$ cat config.mk
export PLATFORM = asap7
export DESIGN_NAME = fx_mul_pipe
export DESIGN_NICKNAME = d
export VERILOG_FILES = /design/src/rtl/fx_mul_pipe.sv
export SDC_FILE = /design/constraint.sdc
export NUM_CORES = 1
export LEC_CHECK = 0
export BUFFER_PORTS_ARGS = -buffer_cell BUFx2_ASAP7_75t_R
export CORE_AREA = 1.2 1.2 17.3 17.5
export CORNER = WC
export CTS_BUF_LIST = BUFx4_ASAP7_75t_R
export DETAILED_ROUTE_END_ITERATION = 10
export DIE_AREA = 0 0 18.5 18.7
export PLACE_DENSITY_LB_ADDON = 0.2
export RECOVER_POWER = 25
export SYNTH_ARGS = -nofsm -noshare
export SYNTH_HDL_FRONTEND = slang
export SYNTH_SLANG_ARGS = --single-unit
$ cat constraint.sdc
# times in ps, capacitances in fF
create_clock -name clk -period 2040 [get_ports clk]
set_input_delay 204 -clock clk [delete_from_list [all_inputs] [get_ports clk]]
set_output_delay 204 -clock clk [all_outputs]
set_load 1 [all_outputs]
$ cat src/rtl/fx_mul_pipe.sv
// Pipelined signed fixed-point multiplier: exact product, scale by FRAC with optional
// round-half-up, then symmetric saturation. A stalled output freezes the whole pipe.
module fx_mul_pipe #(
  parameter int unsigned W      = 16,
  parameter int unsigned FRAC   = 9,
  parameter int unsigned STAGES = 2,
  parameter int unsigned ROUND  = 1
) (
  input  logic         clk,
  input  logic         rst_n,
  input  logic         in_valid,
  output logic         in_ready,
  input  logic [W-1:0] in_a,
  input  logic [W-1:0] in_b,
  output logic         out_valid,
  input  logic         out_ready,
  output logic [W-1:0] out_data,
  output logic         out_sat
);

  localparam int unsigned PW = 2 * W;
  localparam int unsigned XW = PW + 1;
  localparam int unsigned NP = (STAGES > 1) ? STAGES - 1 : 1;

  localparam logic signed [XW-1:0] RND_C = (ROUND != 0) ? (XW'(1) << (FRAC - 1)) : XW'(0);
  localparam logic signed [XW-1:0] MAX_C = (XW'(1) << (W - 1)) - XW'(1);
  localparam logic signed [XW-1:0] MIN_C = -MAX_C;

  logic                 stall_c;
  logic signed [PW-1:0] prod_c;
  logic signed [PW-1:0] p_last_c;
  logic signed [XW-1:0] rsum_c;
  logic signed [XW-1:0] rshift_c;
  logic [W-1:0]         res_data_c;
  logic                 res_sat_c;

  logic [STAGES-1:0]    valid_q, valid_d;
  logic signed [PW-1:0] p_q [NP];
  logic signed [PW-1:0] p_d [NP];
  logic [W-1:0]         data_q, data_d;
  logic                 sat_q, sat_d;

  assign stall_c   = valid_q[STAGES-1] && !out_ready;
  assign in_ready  = !stall_c;
  assign out_valid = valid_q[STAGES-1];
  assign out_data  = data_q;
  assign out_sat   = sat_q;

  assign prod_c   = $signed({{W{in_a[W-1]}}, in_a}) * $signed({{W{in_b[W-1]}}, in_b});
  assign p_last_c = (STAGES > 1) ? p_q[NP-1] : prod_c;

  // One extra guard bit keeps the rounding add from wrapping before the shift.
  always_comb begin
    rsum_c     = $signed({p_last_c[PW-1], p_last_c}) + RND_C;
    rshift_c   = rsum_c >>> FRAC;
    res_data_c = rshift_c[W-1:0];
    res_sat_c  = 1'b0;
    if (rshift_c > MAX_C) begin
      res_data_c = MAX_C[W-1:0];
      res_sat_c  = 1'b1;
    end else if (rshift_c < MIN_C) begin
      res_data_c = MIN_C[W-1:0];
      res_sat_c  = 1'b1;
    end
  end

  always_comb begin
    valid_d = valid_q;
    p_d     = p_q;
    data_d  = data_q;
    sat_d   = sat_q;
    if (!stall_c) begin
      valid_d[0] = in_valid;
      for (int unsigned i = 1; i < STAGES; i++) begin
        valid_d[i] = valid_q[i-1];
      end
      if (STAGES > 1) begin
        p_d[0] = prod_c;
        for (int unsigned i = 1; i < NP; i++) begin
          p_d[i] = p_q[i-1];
        end
      end
      data_d = res_data_c;
      sat_d  = res_sat_c;
    end
  end

  always_ff @(posedge clk or negedge rst_n) begin
    if (!rst_n) begin
      valid_q <= '0;
      data_q  <= '0;
      sat_q   <= 1'b0;
      for (int unsigned i = 0; i < NP; i++) begin
        p_q[i] <= '0;
      end
    end else begin
      valid_q <= valid_d;
      p_q     <= p_d;
      data_q  <= data_d;
      sat_q   <= sat_d;
    end
  end

endmodule
==> results of run 1 <==
==> state kept, by name, summed over array words and instances (netlist names) <==
register  cells
p_last_c     24
out_data     16
valid_q       2
out_sat       1
==> critical path: cells and delay by family <==
kind | cells | cell delay, ps
XOR/XNOR | 2 | 119
AO/OA/AOI/OAI | 4 | 171
buffers and inverters | 4 | 151
AND/OR/NAND/NOR | 2 | 84
adder cells (fa/ha/maj) | 11 | 753
==> stage by stage <==
stage	cells	worst slack (ps)	hold slack, ps
2_1_floorplan	1574	606	80.6
3_3_place_gp	1670	538	83.8
3_5_place_dp	1670	515	86.3
4_1_cts	1677	607	85.8
5_1_grt	1677	547	89.8
6_report	1677	599	84.5
==> cell families (layout without fill, tap and decap cells) <==
logic type / Yosys count / after routing
simple gates: 454 / 454
buf+inv: 487 / 472
other cells: 1 / 43
flops: 43 / 43
xor+xnor: 133 / 133
fa+ha+maj: 281 / 281
compound gates: 133 / 133
==> path summary, 6_finish.rpt <==
kind                           endpoint  slack, ps  cells past startpoint
max                        p_last_c[31]        599                     23
min                             out_sat         85                      1
max reg2reg                 out_data[0]       1185                     12
min reg2reg                     out_sat         85                      1
max in group asynchronous   p_last_c[8]       1774                      2
min in group asynchronous  p_last_c[30]        107                      1
==> synth_stat cells, types with 7 or more instances <==
| cell | number |
|---|---|
| OR3x1 | 17 |
| XNOR2x2 | 69 |
| XOR2x2 | 63 |
| AND3x1 | 45 |
| OA22x2 | 11 |
| AND2x2 | 247 |
| OA211x2 | 7 |
| NOR2x1 | 64 |
| INVx1 | 406 |
| FAx1 | 227 |
| OA21x2 | 24 |
| OR2x2 | 22 |
| AOI21x1 | 17 |
| MAJx2 | 54 |
| OAI21x1 | 16 |
| BUFx2 | 79 |
| DFFASRHQNx1 | 43 |
| NAND2x1 | 37 |
| AO21x1 | 37 |
| AND4x1 | 14 |
==> area by class of cell <==
type / instances / area (sq um)
Clock buffer: 6 / 0.612
Timing Repair Buffer: 59 / 4.30
Multi-Input combinational cell: 1001 / 131
Inverter: 406 / 17.8
Sequential cell: 43 / 16.3
Fill cell: 1446 / 80.6
Clock inverter: 1 / 0.0729
Tap cell: 118 / 3.44
Tie cell: 43 / 1.88
==> metal layers <==
metal / vias up / track usage
M1: 4004 / -
M2: 6418 / 0.263
M3: 640 / 0.219
M4: 32 / 0.0191
M5: 0 / 0.0127
M6: 0 / 0
M7: - / 0
==> flow_metrics.py, run 1 <==
metrics = {
    "drt": {
        "drc": 0,
        "wl_m4_microns": 343,
        "wl_m3_microns": 1450,
        "totalWireLength_microns": 2860,
        "post_drt_via_cell_ratio": 6.62,
        "drtIter0Drc": 240,
        "ant_nets": 0,
        "detail_route.wl_per_cell_microns": 1.70,
        "dr.pass1.iters": 6,
        "top_layer_used": "M5",
        "wl_m2_microns": 1020,
        "vias": 11100,
    },
    "yosys": {
        "synth-simple-area-share": 0.235,
        "synth_comb_area_leader": "adder cells",
        "synth.top_cell.area_share": 0.272,
        "netlist_instances": 1532,
        "synth_compound_area_frac": 0.0920,
        "synthXorXnorAreaFrac": 0.125,
        "ys_ff_latch": 43,
        "yosys_warnings": 1,
        "synth-async-reset-ratio": 1.00,
        "yosys.area.top_type": "FAx1",
        "synth_ff_type": "DFFASRHQNx1",
        "syn_avg_cell_area_sq_um": 0.111,
        "ys_types": 35,
        "synth.top_cells.by_area": "FAx1, AND2x2, INVx1",
        "synthesis.area_sq_um": 171,
        "ys_seq_area_frac": 0.0956,
        "synth_fa_ha_area_frac": 0.313,
    },
    "job": {
        "max-cap-violations": 0,
    },
    "critical_path": {
        "worst_r2r_startpoint": "p_last_c[8]",
        "cp_max_fo": 20,
        "critPathLaunchType": "input pin",
        "worst_path_largest_cell_delay_ps": 173,
        "critPathCaptureType": "flop",
        "crit_top_cell": "MAJx2",
        "required_ps": 2094,
        "critical_path_class": "in -> reg",
        "crit_arrival_ps": 1495,
        "crit_path_start": "in_b[2]",
        "worstPathCellList": "BUFx2, XNOR2x2, XNOR2x2, AND2x2, AO21x1, AND2x2, OA21x2, FAx1, INVx1, FAx1, INVx1, FAx1, INVx1, FAx1, MAJx2, MAJx2, MAJx2, MAJx2, MAJx2, MAJx2, MAJx2, AOI21x1, OA31x2",
        "cp_slowest_cell": "FAx1",
    },
    "clock_network": {
        "cts_max_path_buffers": 2,
        "cts_resized": 0,
        "clock-root-buffer": "BUFx4",
        "clock_sinks": 43,
        "postCtsSetupRepairBufs": 0,
        "numCtsBuffers": 5,
        "h-tree-depth": 2,
        "cts_tree": "built",
        "clkTransAtPathRegs_ps": 36,
        "cts_hold_buf": 0,
        "clock_latency_ps": 82,
    },
    "placed_design": {
        "place_congestion": 0.600,
        "dp_hpwl_microns": 2450,
        "dpl-instance-area_sq_um": 174,
        "port_buffers": 54,
    },
    "floorplan": {
        "die_x_microns": 18.5,
        "rows": 59,
        "start_util": 0.668,
        "die_area_sq_um": 346,
        "core-area_sq_um": 255,
        "pin_count": 55,
        "die_h_microns": 18.7,
    },
    "timing": {
        "period_needed_ps": 1441,
        "slew_headroom": 0.193,
        "setup_tns_ps": 0,
        "fmax_mhz": 694,
        "fin_crit_sh": 0.706,
        "slew_violations": 0,
        "tightest_slew_ps": 258,
        "hold_viol_final": 0,
        "setup_viol": 0,
        "clock_skew_ps": 6.64,
        "grt_setup_unrepaired": "false",
    },
    "grt": {
        "grt_use_total": 0.106,
        "grt_pass1_wl_microns": 5020,
        "grt_pass1_vias": 11000,
        "grt_overflow": 0,
        "grt_max_degree": 41,
    },
    "cells_and_area": {
        "antenna_cells": 0,
        "drive_above_1_share": 0.368,
        "final_util": 0.685,
        "syn_to_final_growth_pct": 2.55,
        "final_area_sq_um": 175,
        "final_cell_mix": "INVx1, AND2x2, FAx1",
        "fin_nets": 1822,
        "layout_commonest_cell": "INVx1",
    },
    "worst_hold_path": {
        "hold_class": "reg -> reg",
        "hold_start": "out_sat",
    },
    "run_status": {
        "status": "finished, final reports clean",
    },
}
Power of run 1 is not shown: default switching activity piles up to over one toggle a cycle in this logic, so the estimate is an artifact.
==> run 2: changes to the inputs <==
ABC_AREA = 1   (was default)
CORE_AREA = 1.2 1.2 17.8 18   (was 1.2 1.2 17.3 17.5)
DIE_AREA = 0 0 19 19.2   (was 0 0 18.5 18.7)
clock period = 1470 ps   (was 2040 ps; I/O delays follow)
==> flow_metrics.py, run 2 <==
metrics = {
    "clock_network": {
        "postCtsSetupRepairBufs": 0,
        "clock_sinks": 43,
        "clock_latency_ps": 80,
        "h-tree-depth": 2,
        "cts_tree": "built",
        "cts_hold_buf": 0,
        "clock-root-buffer": "BUFx4",
        "clkTransAtPathRegs_ps": 34,
        "cts_max_path_buffers": 2,
        "cts_resized": 0,
        "numCtsBuffers": 5,
    },
    "critical_path": {
        "cp_slowest_cell": "FAx1",
        "r2r.worst_path.cells": 21,
        "crit_path_start": "in_a[15]",
        "cp.buffers_inverters": 5,
        "worst_r2r_startpoint": "p_last_c[8]",
        "crit_top_cell": "FAx1",
        "reg2reg_slack_ps": 694,
        "r2r_end": "out_data[3]",
        "critical_path_class": "in -> reg",
        "crit_arrival_ps": 1383,
        "cp_max_fo": 18,
        "critPathLaunchType": "input pin",
        "critPathCaptureType": "flop",
        "required_ps": 1514,
        "worstPathCellList": "BUFx2, AND2x2, XOR2x2, AO22x1, FAx1, INVx1, FAx1, INVx1, FAx1, INVx1, FAx1, INVx1, FAx1, XOR2x2, AND2x2, AND2x2, AO221x1, AOI21x1, XOR2x2, OAI21x1",
        "worst_path_largest_cell_delay_ps": 183,
        "cpLargestDelayFamily": "adder cells",
    },
    "yosys": {
        "ys_types": 45,
        "netlist_instances": 1597,
        "yosys.area.top_type": "FAx1",
        "syn_avg_cell_area_sq_um": 0.111,
        "synth-async-reset-ratio": 1.00,
        "synth_comb_area_leader": "adder cells",
        "yosys_warnings": 1,
        "synthesis.area_sq_um": 177,
        "synth.top_cells.by_area": "FAx1, AND2x2, XOR2x2",
        "synth_most_common_cell": "INVx1",
        "synth-simple-area-share": 0.261,
        "ys_seq_area_frac": 0.0923,
        "ys_top_cells_by_count": "INVx1, AND2x2, FAx1, XOR2x2, NOR2x1",
        "synthXorXnorAreaFrac": 0.137,
        "synth_ff_type": "DFFASRHQNx1",
        "synth.top_cell.area_share": 0.262,
        "synth_fa_ha_area_frac": 0.268,
        "ys_ff_latch": 43,
        "synth_compound_area_frac": 0.102,
    },
    "floorplan": {
        "core-area_sq_um": 272,
        "die_h_microns": 19.2,
        "die_area_sq_um": 365,
        "rows": 61,
        "start_util": 0.649,
        "pin_count": 55,
        "die_x_microns": 19,
    },
    "timing": {
        "period_needed_ps": 1338,
        "tightest_slew_ps": 250,
        "grt_setup_unrepaired": "false",
        "hold_viol_final": 0,
        "fmax_mhz": 747,
        "fin_crit_sh": 0.910,
        "slew_headroom": 0.219,
        "setup_tns_ps": 0,
        "clock_skew_ps": 5.31,
        "setup_viol": 0,
        "slew_violations": 0,
    },
    "grt": {
        "busiest_layer": "M2",
        "use_m3": 0.205,
        "grt_pass1_wl_microns": 4970,
        "grt_use_m2": 0.254,
        "grt_pass1_vias": 11000,
        "grt_max_degree": 30,
        "grt_overflow": 0,
        "grt_use_total": 0.0995,
        "grt_use_m4": 0.0147,
    },
    "cells_and_area": {
        "final_cell_mix": "INVx1, AND2x2, FAx1",
        "multi_input_area_sq_um": 136,
        "regArea_sq_um": 16.3,
        "n_fill_cell": 1570,
        "fin_nets": 1911,
        "largest_reg_flops": 24,
        "layout_commonest_cell": "INVx1",
        "drive_above_1_share": 0.337,
        "syn_to_final_growth_pct": 3.34,
        "antenna_cells": 0,
    },
    "drt": {
        "vias": 10900,
        "ant_nets": 0,
        "drc": 0,
        "post_drt_via_cell_ratio": 6.15,
        "drtIter0Drc": 292,
        "dr.pass1.iters": 4,
        "totalWireLength_microns": 2730,
        "detail_route.wl_per_cell_microns": 1.54,
    },
    "job": {
        "max-cap-violations": 0,
    },
    "placed_design": {
        "dp_hpwl_microns": 2520,
        "port_buffers": 54,
        "place_congestion": 0.595,
    },
    "worst_hold_path": {
        "hold_class": "in -> async",
    },
    "run_status": {
        "status": "finished, final reports clean",
    },
}
==> run 2: cell types whose count changed in the layout (fill, tap and decap cells not counted), sizes merged, moves of 18 or more <==
cell	before	now
XOR2	63	133
XNOR2	70	18
NAND2	37	86
NOR2	64	111
MAJ	54	8
AND3	46	7
INV	407	442
AND2	247	277
AOI21	17	47
AO21	37	60
OAI21	16	36
OA21	24	5
OR2	22	4
==> run 2: cells by family after synthesis <==
| logic type | Yosys count |
|---|---|
| flip-flops | 43 |
| AND/OR/NAND/NOR | 500 |
| XOR/XNOR | 151 |
| other | 1 |
| buffers and inverters | 503 |
| AO/OA/AOI/OAI | 164 |
| adder cells (fa/ha/maj) | 235 |
==> run 2: cell type report <==
type | instances | area share
clock inverters | 1 | 0.000320
well taps | 122 | 0.0195
inverters | 441 | 0.108
clock buffers | 7 | 0.00392
multi-input cells | 1050 | 0.743
repair buffers | 64 | 0.0256
flip-flops and latches | 43 | 0.0893
tie cells | 43 | 0.0103
==> run 2: worst max path at each step <==
stage | end | cells after the start | slack [ps]
global placement | p_last_c[31] | 20 | 57
finish | p_last_c[31] | 20 | 132
floorplan | p_last_c[31] | 23 | 153
global route | p_last_c[31] | 20 | 54
detailed placement | p_last_c[31] | 20 | 28
CTS | p_last_c[31] | 20 | 119
==> run 2: metrics by stage <==
step	std cells	util	cell area, sq um	setup WS [ps]	hold slack [ps]
floorplan	1639	-	178	153	81.4
CTS	1771	0.670	182	119	76.7
detailed placement	1763	0.668	182	28.0	85.1
global route	1771	0.670	182	54.0	78.1
global placement	1763	0.668	182	57.5	85.8
finish	1771	0.670	182	132	77.2
==> run 2: worst register-to-register path, delay by kind of cell (launching register included) <==
family | cells | stage delay [ps]
and+or+nand+nor | 17 | 470
AOI/OAI and AO/OA | 2 | 129
buffers and inverters | 2 | 34
DFF | 1 | 114
==> run 2: per-layer routing <==
layer / vias to the layer above / wire length [microns]
M1: 4120 / -
M2: 6160 / 1040
M3: 585 / 1370
M4: 27 / 294
M5: 0 / 33
M6: 0 / 0
M7: - / 0
Power of run 2 is left out for the same reason.
==> run 3: changes to the inputs <==
--- a/config.mk
+++ b/config.mk
@@ -11,3 +11,3 @@
 export CORNER = WC
-export CTS_BUF_LIST = BUFx4_ASAP7_75t_R
+export CTS_BUF_LIST = BUFx8_ASAP7_75t_R
 export DETAILED_ROUTE_END_ITERATION = 10
--- a/constraint.sdc
+++ b/constraint.sdc
@@ -4,2 +4,2 @@
 set_output_delay 147 -clock clk [all_outputs]
-set_load 1 [all_outputs]
+set_load 5 [all_outputs]
==> flow_metrics.py, run 3 (synthesis gave the netlist of run 2 again) <==
metrics = {
    "drt": {
        "wl_m2_microns": 1040,
        "dr.pass1.iters": 4,
        "drtIter0Drc": 315,
        "post_drt_via_cell_ratio": 6.15,
        "totalWireLength_microns": 2730,
        "wl_m3_microns": 1370,
        "detail_route.wl_per_cell_microns": 1.54,
        "ant_nets": 0,
        "vias": 10900,
        "drc": 0,
        "wl_m4_microns": 290,
    },
    "worst_hold_path": {
        "hold_class": "reg -> reg",
        "hold_start": "valid_q[0]",
        "whs_path_depth": 1,
        "hold_path_end": "valid_q[1]",
    },
    "floorplan": {
        "core-area_sq_um": 272,
        "die_h_microns": 19.2,
        "die_x_microns": 19,
        "rows": 61,
        "pin_count": 55,
        "start_util": 0.649,
        "die_area_sq_um": 365,
    },
    "timing": {
        "tightest_slew_ps": 250,
        "hold_viol_final": 0,
        "slew_headroom": 0.219,
        "period_needed_ps": 1350,
        "fin_crit_sh": 0.919,
        "setup_viol": 0,
        "grt_setup_unrepaired": "false",
        "setup_tns_ps": 0,
        "slew_violations": 0,
        "fmax_mhz": 741,
        "clock_skew_ps": 3.42,
    },
    "clock_network": {
        "cts_tree": "built",
        "clock_sinks": 43,
        "clkTransAtPathRegs_ps": 22,
        "numCtsBuffers": 5,
        "clock_latency_ps": 68,
        "clock-root-buffer": "BUFx8",
        "cts_hold_buf": 0,
        "cts_resized": 0,
        "postCtsSetupRepairBufs": 0,
        "cts_max_path_buffers": 2,
        "h-tree-depth": 2,
    },
    "critical_path": {
        "r2r_end": "out_data[3]",
        "cp_max_fo": 18,
        "critPathLaunchType": "input pin",
        "critPathCaptureType": "flop",
        "critical_path_class": "in -> reg",
        "r2r.worst_path.cells": 21,
        "worst_r2r_startpoint": "p_last_c[8]",
        "crit_arrival_ps": 1382,
        "reg2reg_slack_ps": 695,
        "crit_path_start": "in_a[15]",
        "required_ps": 1501,
    },
    "cells_and_area": {
        "final_cells": 1771,
        "drive_above_1_share": 0.335,
        "final_cell_mix": "INVx1, AND2x2, FAx1",
        "syn_to_final_growth_pct": 3.48,
        "n_fill_cell": 1569,
        "antenna_cells": 0,
        "largest_reg_flops": 24,
        "fin_nets": 1911,
        "layout_commonest_cell": "INVx1",
    },
    "grt": {
        "grt_pass1_vias": 11000,
        "grt_pass1_wl_microns": 4970,
        "grt_max_degree": 30,
        "grt_overflow": 0,
        "grt_use_total": 0.0997,
    },
    "run_status": {
        "status": "finished, final reports clean",
    },
    "job": {
        "max-cap-violations": 0,
    },
    "placed_design": {
        "place_congestion": 0.595,
        "dp_cells": 1763,
        "dp_hpwl_microns": 2520,
        "port_buffers": 54,
    },
}
run 3: cell count changes in the layout (fill, tap and decap cells not counted), sizes merged:
| cell | change |
|---|---|
| INV | +2 |
| BUF | -2 |
run 3: layout make-up:
type	instances	area [sq um]	share of cell area
Clock buffer	5	0.875	0.00479
Tap cell	122	3.56	0.0195
Multi-Input combinational cell	1050	136	0.742
Tie cell	43	1.88	0.0103
Inverter	441	19.6	0.107
Sequential cell	43	16.3	0.0892
Clock inverter	3	0.146	0.000798
Timing Repair Buffer	64	4.67	0.0255
run 3: worst max path at each step:
stage          slack [ps]  cells after the start           end
6_report              120                     20  p_last_c[31]
5_1_grt                38                     20  p_last_c[31]
4_1_cts               105                     20  p_last_c[31]
3_5_place_dp           28                     20  p_last_c[31]
3_3_place_gp           57                     20  p_last_c[31]
2_1_floorplan         153                     23  p_last_c[31]
run 3: through the flow:
stage | instance area, sq um | setup slack, ps | utilization | hold WS (ps)
2_1_floorplan | 178 | 153 | - | 81.4
3_3_place_gp | 182 | 57.5 | 0.668 | 85.8
3_5_place_dp | 182 | 28.0 | 0.668 | 85.1
4_1_cts | 183 | 105 | 0.671 | 85.7
5_1_grt | 183 | 37.6 | 0.671 | 88.2
6_report | 183 | 120 | 0.671 | 85.2
run 3: critical path: stages:
cell     delay (ps)
BUFx2            54
AND2x2           53
XOR2x2           53
AO22x1           79
FAx1             53
INVx1            31
FAx1            183
INVx1            70
FAx1            159
INVx1            36
FAx1             66
INVx1            26
FAx1             99
XOR2x2           69
AND2x2           36
AND2x2           31
AO221x1          46
AOI21x1          22
XOR2x2           44
OAI21x1          17
run 3: per-layer routing:
| layer | GRT usage | up-vias | share of wire |
|---|---|---|---|
| M1 | - | 4121 | - |
| M2 | 0.254 | 6167 | 0.38 |
| M3 | 0.205 | 587 | 0.50 |
| M4 | 0.0151 | 25 | 0.11 |
| M5 | 0.0116 | 0 | 0.012 |
| M6 | 0 | 0 | 0 |
| M7 | 0 | - | 0 |
Power of run 3 is left out for the same reason.
